### src/rtl/fadd_pipe.sv
`default_nettype none
// ============================================================================
//  Module      : fadd_pipe
//  Description : Four-stage pipelined FloPoCo-format floating-point
//                adder/subtractor with valid tagging, sideband tag and stall.
//  Revision    : 1.0 - initial release
// ============================================================================
module fadd_pipe #(
    parameter int WE    = 4,
    parameter int WF    = 4,
    parameter int TAG_W = 4
) (
    input  logic                clk,
    input  logic                reset,
    input  logic                ce,
    input  logic                in_valid,
    input  logic [WE+WF+2:0]    X,
    input  logic [WE+WF+2:0]    Y,
    input  logic                sub,
    input  logic [TAG_W-1:0]    in_tag,
    output logic                out_valid,
    output logic [WE+WF+2:0]    R,
    output logic [TAG_W-1:0]    out_tag
);

    localparam int c_w   = WE + WF + 3;
    localparam int c_mw  = WF + 4;
    localparam int c_exw = WE + 8;
    localparam logic signed [c_exw-1:0] c_one  = c_exw'(1);
    localparam logic signed [c_exw-1:0] c_emax = c_exw'((1 << WE) - 1);

    // ------------------------------------------------------------------
    // S1: unpack, sign inversion, magnitude swap, exception classify
    // ------------------------------------------------------------------
    logic [1:0]    w_xn, w_yn;
    logic          w_xs, w_ys, w_swap, w_ex;
    logic [WE-1:0] w_xe, w_ye;
    logic [WF-1:0] w_xf, w_yf;
    logic [c_w-1:0] w_exw;

    assign w_xn   = X[c_w-1 -: 2];
    assign w_yn   = Y[c_w-1 -: 2];
    assign w_xs   = X[WE+WF];
    assign w_ys   = Y[WE+WF] ^ sub;
    assign w_xe   = X[WF +: WE];
    assign w_ye   = Y[WF +: WE];
    assign w_xf   = X[WF-1:0];
    assign w_yf   = Y[WF-1:0];
    assign w_swap = {w_ye, w_yf} > {w_xe, w_xf};

    always_comb begin
        w_ex  = 1'b1;
        w_exw = {2'b11, {(c_w-2){1'b0}}};
        if (w_xn == 2'b11 || w_yn == 2'b11) begin
            w_exw = {2'b11, {(c_w-2){1'b0}}};
        end else if (w_xn == 2'b10 && w_yn == 2'b10) begin
            if (w_xs == w_ys)
                w_exw = {2'b10, w_xs, {(c_w-3){1'b0}}};
        end else if (w_xn == 2'b10) begin
            w_exw = {2'b10, w_xs, {(c_w-3){1'b0}}};
        end else if (w_yn == 2'b10) begin
            w_exw = {2'b10, w_ys, {(c_w-3){1'b0}}};
        end else if (w_xn == 2'b00 && w_yn == 2'b00) begin
            w_exw = {2'b00, w_xs & w_ys, {(c_w-3){1'b0}}};
        end else if (w_xn == 2'b00) begin
            w_exw = {w_yn, w_ys, w_ye, w_yf};
        end else if (w_yn == 2'b00) begin
            w_exw = X;
        end else begin
            w_ex = 1'b0;
        end
    end

    logic [TAG_W-1:0] r1_tag;
    logic             r1_valid, r1_ex, r1_sa, r1_sb;
    logic [c_w-1:0]   r1_exw;
    logic [WE-1:0]    r1_ea, r1_diff;
    logic [WF-1:0]    r1_fa, r1_fb;

    // ------------------------------------------------------------------
    // S2: align the smaller mantissa, collect guard/round/sticky
    // ------------------------------------------------------------------
    logic [31:0]     w_sh;
    logic [c_mw-1:0] w_mbx, w_shifted, w_mb_al;
    logic            w_lost;

    assign w_sh      = (32'(r1_diff) > 32'(WF + 3)) ? 32'(WF + 3) : 32'(r1_diff);
    assign w_mbx     = {1'b1, r1_fb, 3'b000};
    assign w_shifted = w_mbx >> w_sh;
    assign w_lost    = |(w_mbx & ~({c_mw{1'b1}} << w_sh));
    assign w_mb_al   = {w_shifted[c_mw-1:1], w_shifted[0] | w_lost};

    logic [TAG_W-1:0] r2_tag;
    logic             r2_valid, r2_ex, r2_sa, r2_eff;
    logic [c_w-1:0]   r2_exw;
    logic [WE-1:0]    r2_ea;
    logic [c_mw-1:0]  r2_ma, r2_mb;

    // ------------------------------------------------------------------
    // S3: effective add/subtract and leading-zero count
    // ------------------------------------------------------------------
    logic [c_mw:0] w_sum;
    logic [7:0]    w_lzc;

    assign w_sum = r2_eff ? ({1'b0, r2_ma} - {1'b0, r2_mb})
                          : ({1'b0, r2_ma} + {1'b0, r2_mb});

    // Highest set bit wins because the scan runs upward.
    always_comb begin
        w_lzc = 8'(c_mw);
        for (int i = 0; i < c_mw; i++) begin
            if (w_sum[i])
                w_lzc = 8'(c_mw - 1 - i);
        end
    end

    logic [TAG_W-1:0] r3_tag;
    logic             r3_valid, r3_ex, r3_sign;
    logic [c_w-1:0]   r3_exw;
    logic [WE-1:0]    r3_ea;
    logic [c_mw:0]    r3_sum;
    logic [7:0]       r3_lzc;

    // ------------------------------------------------------------------
    // S4: normalise, round to nearest even, range check, pack
    // ------------------------------------------------------------------
    logic [c_mw-1:0]          w_mant;
    logic signed [c_exw-1:0]  w_exp, w_exp_r;
    logic                     w_rnd, w_fc;
    logic [WF-1:0]            w_frac;
    logic [c_w-1:0]           w_res;

    always_comb begin
        if (r3_sum[c_mw]) begin
            w_mant = {r3_sum[c_mw:2], r3_sum[1] | r3_sum[0]};
            w_exp  = $signed({8'd0, r3_ea}) + c_one;
        end else begin
            w_mant = r3_sum[c_mw-1:0] << r3_lzc;
            w_exp  = $signed({8'd0, r3_ea}) - $signed({{(c_exw-8){1'b0}}, r3_lzc});
        end
        w_rnd          = w_mant[2] & (w_mant[3] | w_mant[1] | w_mant[0]);
        {w_fc, w_frac} = {1'b0, w_mant[c_mw-2:3]} + {{WF{1'b0}}, w_rnd};
        w_exp_r        = w_fc ? (w_exp + c_one) : w_exp;

        // A normalised non-zero sum always has its top bit set.
        if (r3_ex)
            w_res = r3_exw;
        else if (!w_mant[c_mw-1])
            w_res = '0;
        else if (w_exp[c_exw-1])
            w_res = {2'b00, r3_sign, {(c_w-3){1'b0}}};
        else if (w_exp_r > c_emax)
            w_res = {2'b10, r3_sign, {(c_w-3){1'b0}}};
        else
            w_res = {2'b01, r3_sign, w_exp_r[WE-1:0], w_frac};
    end

    // ------------------------------------------------------------------
    // Pipeline registers
    // ------------------------------------------------------------------
    always_ff @(posedge clk) begin
        if (reset) begin
            r1_valid  <= 1'b0;
            r2_valid  <= 1'b0;
            r3_valid  <= 1'b0;
            out_valid <= 1'b0;
            R         <= '0;
            out_tag   <= '0;
        end else if (ce) begin
            r1_valid  <= in_valid;
            r2_valid  <= r1_valid;
            r3_valid  <= r2_valid;
            out_valid <= r3_valid;
            if (r3_valid) begin
                R       <= w_res;
                out_tag <= r3_tag;
            end
        end
    end

    always_ff @(posedge clk) begin
        if (ce) begin
            r1_tag  <= in_tag;
            r1_ex   <= w_ex;
            r1_exw  <= w_exw;
            r1_sa   <= w_swap ? w_ys : w_xs;
            r1_sb   <= w_swap ? w_xs : w_ys;
            r1_ea   <= w_swap ? w_ye : w_xe;
            r1_fa   <= w_swap ? w_yf : w_xf;
            r1_fb   <= w_swap ? w_xf : w_yf;
            r1_diff <= w_swap ? (w_ye - w_xe) : (w_xe - w_ye);

            r2_tag  <= r1_tag;
            r2_ex   <= r1_ex;
            r2_exw  <= r1_exw;
            r2_sa   <= r1_sa;
            r2_eff  <= r1_sa ^ r1_sb;
            r2_ea   <= r1_ea;
            r2_ma   <= {1'b1, r1_fa, 3'b000};
            r2_mb   <= w_mb_al;

            r3_tag  <= r2_tag;
            r3_ex   <= r2_ex;
            r3_exw  <= r2_exw;
            r3_sign <= r2_sa;
            r3_ea   <= r2_ea;
            r3_sum  <= w_sum;
            r3_lzc  <= w_lzc;
        end
    end

endmodule
`default_nettype wire

### config.mk
export PLATFORM = ihp-sg13g2
export DESIGN_NAME = fadd_pipe
export DESIGN_NICKNAME = d
export VERILOG_FILES = /design/src/rtl/fadd_pipe.sv
export SDC_FILE = /design/constraint.sdc
export NUM_CORES = 1
export LEC_CHECK = 0
export BUFFER_PORTS_ARGS = -buffer_cell sg13g2_buf_2
export CORE_MARGIN = 20
export CORE_UTILIZATION = 45
export CTS_BUF_LIST = sg13g2_buf_4
export DETAILED_ROUTE_END_ITERATION = 8
export SLEW_MARGIN = 20
export SYNTH_ARGS = -nofsm -noshare
export SYNTH_HDL_FRONTEND = slang
export SYNTH_SLANG_ARGS = --single-unit
### constraint.sdc
create_clock -name clk -period 4.5 [get_ports clk]
set_input_delay 0.9 -clock clk [delete_from_list [all_inputs] [get_ports clk]]
set_output_delay 0.9 -clock clk [all_outputs]
set_load 0.03 [all_outputs]
* Word-level counts from Yosys, hierarchy flattened
Index checks and enable logic that the tools add are counted.
Word-level totals: register bits 121, bits in latches 0, memory bits (writable) 0, ROM bits 0, input bits 31, output and inout bits 16, memories 0
Cells by class: add/subtract/negate cells 8, $mul 0, div/mod/pow operators 0, order comparisons 3, equal/unequal tests 5, shifts and indexed selects 3, muxes and demuxes 30, bitwise operators 10, reduce and logical (&&, ||, !) cells 11
Operators with widths (number):
- two-way mux 11 bit | 10
- two-way mux 12 bit | 2
- two-way mux 4 bit | 6
- adder 12 x 2 -> 12 bit, second input constant | 1
- greater-than comparator 12 x 5 -> 1 bit, second input constant | 1
- two-way mux 10 bit | 1
- adder 8 x 8 -> 9 bit | 1
- two-way mux 3 bit | 3
- two-way mux 9 bit | 1
- subtractor 8 x 8 -> 9 bit | 1
- bitwise AND 8 bit | 1
- == test 2 bit, second input constant | 4
- greater-than comparator 8 bit | 1
- two-way mux 8 bit | 1
- NOT 8 bit | 1
- OR reduction 8 bit | 1
- << shifter 8 x 4 -> 8 bit | 1
- << shifter 8 x 4 -> 8 bit, first input constant | 1
- >> shifter 8 x 4 -> 8 bit | 1
- subtractor 4 bit | 2
- OR reduction 7 bit | 1
- OR reduction 6 bit | 1
- adder 4 x 1 -> 5 bit | 1
- adder 4 x 1 -> 5 bit, second input constant | 1
- 14 further kinds | 25

* Logic depth before layout (Yosys ltp)
Gate-level depths: netlist of the first run.
depth in word-level cells 12, mapped depth 11, gate-level depth less buffers 8

* Worst setup path before layout of the first run
OpenSTA, ideal clock, no wires.
kind in2reg, from input X[5], to register r1_fb[2], library setup time 0.122 ns, arrival 2.052 ns, data required time 4.378 ns, path slack 2.327 ns, stages 11, buffers on the path 3, cell sequence buf_4 xor2_1 nor4_2 nand2_1 o21ai_1 a221oi_1 nor2_1 buf_2 buf_8 mux2_1 mux2_1
On the way: longest elaborated chain between the ends 2
Ends and longest elaborated chain:
- from (decl) | RTL line 17 | input logic [WE+WF+2:0] X,
- greater-than comparator 8 bit | RTL line 49 | assign w_swap = {w_ye, w_yf} > {w_xe, w_xf};
- two-way mux 4 bit | RTL line 190 | r1_fb <= w_swap ? w_xf : w_yf;
- to (signal assigned) | RTL line 190
- to (decl) | RTL line 78 | logic [WF-1:0] r1_fa, r1_fb;
No other way between the ends. A chain may end at the register's enable or synchronous reset.

* Worst setup path in the final report of the first run
from input Y[4], to register r1_fb[2]
On the way: longest elaborated chain between the ends 2
Ends and longest elaborated chain:
- from (decl) | RTL line 18 | input logic [WE+WF+2:0] Y,
- greater-than comparator 8 bit | RTL line 49
- two-way mux 4 bit | RTL line 190
No other way between the ends.

==> impl_results.md, run 1 <==
* Pins over their fanout limit at 1
* Setup ws final at 2432 ps
* Drt drc at 0
* HP Start: r1_valid$_SDFFE_PP0P_
* Vias per cell at 5.895
* Pin count of the biggest net entering global routing at 17
* Area of the multi-input gates at 5603 um^2
* Reg-to-reg slack, setup at 2450 ps
* Syn_area_per_cell at 17.33 um^2
* Die area at 41990 um^2
* Failing checks: fanout limit
* Final Setup Violations at 0
* Worst R2R End: R[2]$_SDFFE_PP0P_
* Overflow after GRT at 0
* Hpwl dp at 16.68 mm
* Hold_ws at 294.4 ps
* Area Overhead vs Synth at 15.14%
* Synthesized cell area at 12240 um^2
* Drt pass-1 iters at 5
* CTS Root Cell: buf_4
* DP Worst Slack at 2080 ps
* Measured slew at the worst slew-check pin at 347.2 ps
* Setup TNS at 0 ps
* Number of global-route vias before repair at 5549
* CTS tree: built
* Share of post-route cells with drive strength above 1 at 0.1158
* Gpl congestion at 0.5311
* # H-tree levels at 5
* Hold Path Sink: r2_valid$_SDFFE_PP0P_
* Total GRT Usage at 0.06912
* Post-synthesis sequential area ratio at 0.4844
* Crit Path Max Fanout at 8
* Max Root-Sink Buffers at 3
* Primary FF master, synth: dfrbpq_1
* Worst r2r path cells at 10
* Maxcap violations at 0
* Wire length on Metal2 at 11.26 mm
* Max Slew Vio Count at 0
* Post-route cell area at 14090 um^2
* Synth Register Bits at 121
* Worst reg2reg startpoint: r3_lzc[0]$_SDFFCE_PP0P_
* Metal3 wire len at 9.458 mm
* Avg WL per Cell at 23.05 um
* Pwr Density at 219.3 nW/um^2
* Worst Skew at 9.922 ps
* CP startpoint kind: input port
* Clock latency on the worst-skew pair at 380 ps
* Synth cell count leaders: dfrbpq_1, mux2_1, o21ai_1, a21oi_1, nand2_1
* Clock Pin Slew Worst Setup and Hold Paths at 40 ps
* Final Critical Period at 2068 ps
* CTS Buf Count at 49
* Fillers at 1461
* DP Area at 13340 um^2
* Worst path required time at 4750 ps
* Routed Antenna Nets at 0
* Setup bufs post-CTS at 0
* # IOs at 47
* Worst hold stages at 2
* Share of the synthesized area in the top cell type at 0.4844
* Worst Hold Class: flip-flop to flip-flop
* Number of diodes at 0
* Vias at 5447
* Fin crit share at 0.4596
* Clock Sinks at 121
* Post-synth cell types at 37
* Violation count after the first detailed-route iteration at 306
* WL final at 21.30 mm
* Num rows at 42
* Relative slew slack at 0.8615
* Main area contributors after synthesis: dfrbpq_1, mux2_1, o21ai_1, a21oi_1, nand2_1
* # resized after CTS at 0
* Initial antenna violation count at 0
* Initial core utilization at 0.4682
* First-pass GRT wire length at 34.73 mm
* Top routing layer in use: Metal4
* I/O Buffers at 46
* RSZ-0062 raised after global routing: false
* Synth Warn # at 1
* CORE AREA at 26140 um^2
* Fmax achieved at 483.5 MHz
* Layout Nets at 950
* Die H at 204.9 um
* Worst Setup End Kind: flip-flop
* Syn Inst Count at 706
* Worst Path Arrival at 2320 ps
* Worst VDD drop at 0.002634 V
* Status: complete, but fails checks
* Final Hold Viols at 0
* Seq. cell area at 5928 um^2
* WS Path Type: input port to flip-flop
* Die W at 204.9 um
* DR WL Metal4 at 581 um
* Tap Cells at 0
* Most area-hungry cell type in the Yosys netlist: dfrbpq_1
* Leak pwr at 0.8206 uW
* Cts hold-fix bufs at 0
* Most common cell in the netlist: dfrbpq_1
==> kinds of logic after synthesis <==
family                 Yosys count  share of synthesized area
buffers and inverters           83                    0.05723
XOR/XNOR                        31                    0.03677
AND/OR/NAND/NOR                212                     0.1502
AO/OA/AOI/OAI                  170                     0.1362
flip-flops                     121                     0.4844
other                            1                  0.0005931
multiplexers                    88                     0.1346
==> worst max-delay path, cell delays in order <==
cell	delay [ps]
buf_2	80
xor2_1	130
nor4_2	220
nand2_1	90
o21ai_1	100
a221oi_1	130
nor2_1	120
buf_1	230
mux2_1	210
mux2_1	110
==> worst max path at each step <==
stage | to | start | cells past startpoint | slack [ps]
2_1_floorplan | r1_fb[2]$_DFFE_PP_ | X[5] | 11 | 2330
3_3_place_gp | r1_diff[1]$_DFFE_PP_ | Y[7] | 10 | 2140
3_5_place_dp | r1_fb[2]$_DFFE_PP_ | Y[7] | 10 | 2080
4_1_cts | r1_fb[2]$_DFFE_PP_ | Y[7] | 10 | 2470
5_1_grt | R[2]$_SDFFE_PP0P_ | r3_lzc[0]$_SDFFCE_PP0P_ | 10 | 2300
6_report | r1_fb[2]$_DFFE_PP_ | Y[4] | 10 | 2430
==> cell usage in the layout, fill, tap and decap left out, types with 6 or more instances in the layout <==
cell,instances
nand2b_1,17
o21ai_1,70
tiehi,121
a21o_1,8
a21oi_1,61
mux2_2,6
nor2_1,49
nand2_1,61
nand3_1,18
a221oi_1,10
a22oi_1,20
buf_1,47
nor2b_1,11
inv_1,39
nor3_1,14
xnor2_1,18
and2_1,9
buf_4,49
dfrbpq_1,121
xor2_1,13
mux2_1,80
buf_2,46
==> flip-flops by register name (all words and copies together) (netlist names), 4 cells and up <==
| register | count |
|---|---|
| r2_tag | 4 |
| r1_exw | 11 |
| out_tag | 4 |
| r1_ea | 4 |
| r2_ea | 4 |
| r2_exw | 11 |
| r3_ea | 4 |
| r2_mb | 8 |
| r3_tag | 4 |
| R | 11 |
| r1_fb | 4 |
| r3_sum | 9 |
| r3_lzc | 4 |
| r1_tag | 4 |
| r1_diff | 4 |
| r3_exw | 11 |
| r2_ma | 4 |
| r1_fa | 4 |
==> where the power goes <==
group          internal, uW  switching (uW)  total (uW)
Combinational           313             360         672
Sequential             1630             101        1730
Clock                   400             282         683
==> routing by layer <==
layer,GRT usage,vias up
Metal2,0.1714,2441
Metal4,0.001369,0
Metal1,-,2869
Metal5,0,-
Metal3,0.1106,137
==> metrics by stage <==
stage | util | power [uW] | cells
floorplan | - | 2286 | 826
global placement | 0.5104 | 2381 | 868
finish | 0.5391 | 3090 | 924
global route | 0.5391 | 3246 | 924
detailed placement | 0.5104 | 2412 | 868
CTS | 0.5391 | 3096 | 924
==> final cells by class <==
class	count	area share
Sequential cell	121	0.4207
Inverter	32	0.01236
Clock inverter	7	0.002704
Timing Repair Buffer	93	0.05382
Clock buffer	49	0.05048
Tie cell	121	0.06232
Multi-Input combinational cell	501	0.3976
(Power assumes the default switching activity.)
==> run 2: changes to the inputs <==
Settings changed: PLACE_DENSITY from default to 0.66.
Clock period 4.5 ns to 1.7 ns, I/O delays scaled along.
==> run 2 against run 1 <==
  * The run still ends with fanout limit unresolved
  * Global-route usage up 0.076 points
  * Register-to-register slack worse by 2400 ps
  * Highest routed layer unchanged
  * Combinational power grew to 2.9 times the previous value
  * First-iteration DRC count decreased by 8.5%
  * Die area did not move
  * Non-clock buffer count increased by 37
  * Largest power group unchanged
  * Sequential power grew to 2.7 times the previous value
  * Sequential share of layout area fell by 0.95 points
==> impl_results.md, run 2 (synthesis gave the netlist of run 1 again) <==
* Worst Path Arrival at 1910 ps
* DR WL Metal4 at 662 um
* CTS tree: built
* Overflow after GRT at 0
* Hpwl dp at 16.78 mm
* Pin count of the biggest net entering global routing at 17
* CTS Root Cell: buf_4
* Metal3 wire len at 9.536 mm
* Most common cell after layout, fill and taps aside: tiehi
* Measured slew at the worst slew-check pin at 340.6 ps
* Number of diodes at 0
* Fillers at 1483
* Clock Sinks at 121
* Leak pwr at 0.7945 uW
* Number of global-route vias before repair at 5641
* Final Critical Period at 1649 ps
* # H-tree levels at 5
* Routed Antenna Nets at 0
* Overall Power at 8374 uW
* Vias at 5510
* Worst hold stages at 2
* Max Slew Vio Count at 0
* Die W at 204.9 um
* Hold Path Sink: out_tag[3]$_SDFFE_PP0P_
* Pwr Density at 579.9 nW/um^2
* Sw Share at 0.2414
* RSZ-0062 raised after global routing: true
* P_sw at 2021 uW
* Total GRT Usage at 0.06988
* Worst Skew at 8.164 ps
* Gpl congestion at 0.5316
* Placed insts at 888
* Worst path required time at 1960 ps
* Part of the power in combinational logic at 0.235
* Final Setup Violations at 0
* Failing checks: fanout limit
* Crit Path Max Fanout at 8
* Clock power share at 0.216
* Violation count after the first detailed-route iteration at 280
* Drt drc at 0
* Wire length on Metal2 at 11.47 mm
* Worst Hold Class: input port to flip-flop
* Status: complete, but fails checks
* P_int at 6352 uW
* Initial core utilization at 0.4682
* Max Root-Sink Buffers at 3
* I/O Buffers at 46
* CP startpoint kind: flip-flop
* Reg-to-reg slack, setup at 50 ps
* Worst VDD drop at 0.007077 V
* HP Start: reset
* Commonest cells after routing, fill and taps aside: tiehi, dfrbpq_1, mux2_1
* Vias per cell at 5.734
* Fmax achieved at 606.3 MHz
* Relative slew slack at 0.8642
* CORE AREA at 26140 um^2
* WL final at 21.67 mm
* Initial antenna violation count at 0
* Worst reg2reg startpoint: r3_sum[8]$_DFFE_PP_
* Layout Nets at 987
* Clock latency on the worst-skew pair at 380 ps
* Final Hold Viols at 0
* Finished Core Util at 0.5524
* Avg WL per Cell at 22.55 um
* Worst R2R End: R[2]$_SDFFE_PP0P_
* First-pass GRT wire length at 34.65 mm
* CTS Buf Count at 49
* # IOs at 47
* Area Overhead vs Synth at 17.98%
* Num rows at 42
* Maxcap violations at 0
* Clock Pin Slew Worst Setup and Hold Paths at 40 ps
* Tap Cells at 0
* Worst Setup End Kind: flip-flop
* WS Path Type: flip-flop to flip-flop
* Cts hold-fix bufs at 0
* Pins over their fanout limit at 1
* Fin crit share at 0.9701
* Share of post-route cells with drive strength above 1 at 0.1342
* Die area at 41990 um^2
* Worst r2r path cells at 8
* Die H at 204.9 um
* Drt pass-1 iters at 4
* Sequential share of power at 0.549
* Fin cells at 961
-- run 2: changes by cell type in the layout (fill, tap and decap cells not counted), moves of 2 or more --
cell	before	now
buf_1	47	75
buf_2	46	54
dfrbpq_1	121	116
dfrbpq_2	0	5
a21oi_1	61	59
a21oi_2	1	3
nand2b_1	17	15
nand2b_2	0	2
nor3_1	14	12
nor3_2	1	3
-- run 2: through the flow --
| stage | TNS, ps | hold slack (ps) | instance area [um^2] | setup slack, ps |
|---|---|---|---|---|
| after floorplan | 0 | 267.6 | 13110 | 86.59 |
| after global placement | 0 | 282.6 | 13500 | 19.95 |
| after detailed placement | -73.10 | 286.4 | 13500 | -30.38 |
| after CTS | 0 | 108.8 | 14260 | 15.10 |
| after global routing | -142.2 | 89.40 | 14440 | -38.60 |
| final | 0 | 134.2 | 14440 | 50.76 |
-- run 2: final cells by class --
class	instances	area (um^2)	share of cell area
Clock buffer	49	711.2	0.04926
Clock inverter	7	38.10	0.002639
Inverter	32	174.2	0.01206
Tie cell	121	878.2	0.06082
Timing Repair Buffer	130	1058	0.07326
Sequential cell	121	5937	0.4112
Multi-Input combinational cell	501	5643	0.3908
-- run 2: power by group through the flow --
stage	logic, uW	registers (uW)	clock network [uW]
6_report	1970	4590	1810
3_5_place_dp	1820	4620	0
5_1_grt	2170	4640	2010
4_1_cts	1830	4590	1850
3_3_place_gp	1750	4610	0
2_1_floorplan	1570	4480	0
-- run 2: worst max path at each step --
| stage | from | slack [ps] | depth (start not counted) | to |
|---|---|---|---|---|
| 2_1_floorplan | X[5] | 90 | 11 | r1_fb[2]$_DFFE_PP_ |
| 3_3_place_gp | X[4] | 20 | 10 | r1_diff[1]$_DFFE_PP_ |
| 3_5_place_dp | r3_lzc[0]$_SDFFCE_PP0P_ | -30 | 9 | R[3]$_SDFFE_PP0P_ |
| 4_1_cts | r3_lzc[0]$_SDFFCE_PP0P_ | 20 | 9 | R[3]$_SDFFE_PP0P_ |
| 5_1_grt | r3_sum[8]$_DFFE_PP_ | -40 | 8 | R[2]$_SDFFE_PP0P_ |
| 6_report | r3_sum[8]$_DFFE_PP_ | 50 | 8 | R[2]$_SDFFE_PP0P_ |
-- run 2: repair_timing --
| action | CTS | global route |
|---|---|---|
| setup buffers | 2 | 15 |
| endpoints found under the setup margin | 4 | 13 |
| resized for setup | 1 | 17 |
| pin swaps | 1 | 13 |
-- run 2: worst max-delay path: stages, from the launching register on --
cell and delay (ps):
dfrbpq_2 250, and3_2 190, nor3_2 40, or3_1 180, or4_1 250, nor4_2 220, a21oi_2 160, o21ai_1 150
a21oi_1 90
-- run 2: metal layers --
layer / vias up / GRT usage / share of wire
Metal3: 130 / 0.1129 / 0.44
Metal2: 2435 / 0.1716 / 0.53
Metal5: - / 0 / 0
Metal1: 2945 / - / -
Metal4: 0 / 0.001580 / 0.031
==> run 3: changes to the inputs <==
Clock period 1.7 ns to 1.45 ns, I/O delays scaled along.
==> run 3 against run 2 <==
  * The run ends with fanout limit, setup timing unresolved
  * Final area rose by 3.6%
  * Die area did not move
  * Maximum frequency rose by 5.4%
  * Critical path depth rose by 2
  * Register-to-register slack got worse by 170 ps
==> impl_results.md, run 3 (synthesis gave the netlist of run 1 again) <==
* Crit Path Max Fanout at 5
* Leak pwr at 0.7685 uW
* CP startpoint kind: flip-flop
* Worst VDD drop at 0.007971 V
* Maxcap violations at 0
* Worst Path Arrival at 1820 ps
* Metal3 wire len at 9.510 mm
* Number of global-route vias before repair at 5691
* Setup ws final at -114.8 ps
* Measured slew at the worst slew-check pin at 350.3 ps
* Worst Setup SP: r3_lzc[0]$_SDFFCE_PP0P_
* Num rows at 42
* Tap Cells at 0
* Drt pass-1 iters at 4
* Clock Sinks at 121
* HP Start: reset
* Share of post-route cells with drive strength above 1 at 0.1422
* Clock latency on the worst-skew pair at 380 ps
* Pins over their fanout limit at 1
* CORE AREA at 26140 um^2
* CTS Root Cell: buf_4
* # IOs at 47
* Initial antenna violation count at 0
* Pin count of the biggest net entering global routing at 17
* Relative slew slack at 0.8603
* Worst reg2reg startpoint: r3_lzc[0]$_SDFFCE_PP0P_
* RSZ-0062 raised after global routing: true
* Worst Hold Class: input port to flip-flop
* Number of diodes at 0
* Worst Setup End Kind: flip-flop
* Avg WL per Cell at 21.09 um
* Final Setup Violations at 10
* Worst path required time at 1710 ps
* Die area at 41990 um^2
* Layout Nets at 1046
* DR WL Metal4 at 591 um
* Reg-to-reg slack, setup at -110 ps
* Final Critical Period at 1565 ps
* Worst Setup EP: R[0]$_SDFFE_PP0P_
* Pwr Density at 672.6 nW/um^2
* Max Root-Sink Buffers at 3
* Vias at 5690
* CTS tree: built
* Total GRT Usage at 0.06787
* Die W at 204.9 um
* Status: complete, but fails checks
* Wire length on Metal2 at 11.41 mm
* Failing checks: fanout limit, setup timing
* Hpwl dp at 16.70 mm
* Max Slew Vio Count at 0
* CTS Buf Count at 49
* First-pass GRT wire length at 33.96 mm
* Initial core utilization at 0.4682
* Violation count after the first detailed-route iteration at 242
* Die H at 204.9 um
* Fillers at 1451
* Most common cell after layout, fill and taps aside: buf_1
* Worst R2R End: R[0]$_SDFFE_PP0P_
* Overflow after GRT at 0
* Routed Antenna Nets at 0
* Cts hold-fix bufs at 0
* Commonest cells after routing, fill and taps aside: buf_1, tiehi, dfrbpq_1
* Clock Pin Slew Worst Setup and Hold Paths at 40 ps
* I/O Buffers at 46
* Fmax achieved at 639.1 MHz
* Fin crit share at 1.079
* Worst Skew at 7.727 ps
* Area Overhead vs Synth at 22.19%
* Worst r2r path cells at 10
* WS Path Type: flip-flop to flip-flop
* Gpl congestion at 0.5340
* WL final at 21.52 mm
* Final Hold Viols at 0
* # H-tree levels at 5
* Vias per cell at 5.578
* Overall Power at 10060 uW
* Drt drc at 0
* DP Worst Slack at -205.9 ps
==> run 3: routing by layer <==
metal   share of wire  GRT usage  vias to the layer above
Metal3           0.44     0.1111                      127
Metal2           0.53     0.1660                     2496
Metal1              -          -                     3067
Metal4          0.027  0.0003160                        0
Metal5              0          0                        -
==> run 3: cell type report <==
type / count / area (um^2) / area share
Clock buffer: 49 / 711.2 / 0.04756
Clock inverter: 7 / 38.10 / 0.002548
Inverter: 32 / 174.2 / 0.01165
Multi-Input combinational cell: 501 / 5683 / 0.3800
Sequential cell: 121 / 5937 / 0.3970
Tie cell: 121 / 878.2 / 0.05872
Timing Repair Buffer: 189 / 1533 / 0.1025
==> run 3: worst max-delay path: stages (launching register included) <==
cell and delay (ps):
dfrbpq_2 210, buf_8 90, mux2_2 160, nand3_1 100
and4_2 140, or4_1 220, nor4_2 150, a21oi_2 150
nor2_2 100, buf_2 90, a21oi_2 50
==> run 3: stage by stage <==
step | util | instance area (um^2) | hold WS [ps] | setup TNS [ps] | std cells
floorplan | - | 13170 | 267.6 | -743.9 | 826
global placement | 0.5342 | 13960 | 282.5 | -2548 | 949
detailed placement | 0.5342 | 13960 | 284.4 | -3962 | 949
CTS | 0.5659 | 14790 | 41.14 | -554.0 | 1011
global route | 0.5721 | 14950 | 26.32 | -1817 | 1020
finish | 0.5721 | 14950 | 61.36 | -897.4 | 1020
==> run 3: how the worst min path moves through the flow <==
stage | to | cells after the start
floorplan | r2_ma[3]$_DFFE_PP_ | 2
global placement | r3_valid$_SDFFE_PP0P_ | 2
detailed placement | r1_ea[3]$_DFFE_PP_ | 2
CTS | out_tag[3]$_SDFFE_PP0P_ | 2
global route | out_tag[3]$_SDFFE_PP0P_ | 2
finish | out_tag[3]$_SDFFE_PP0P_ | 2
==> run 3: power by group <==
part	total, uW	internal [uW]	switching (uW)
clock	2120	1240	877
sequential	5340	5080	265
combinational	2600	1300	1300
total	10100	7620	2440
==> run 3: repair_timing <==
item,CTS,global route
setup buffers,6,12
endpoints found under the setup margin,11,16
gates resized for setup,8,21
pin swaps,5,10
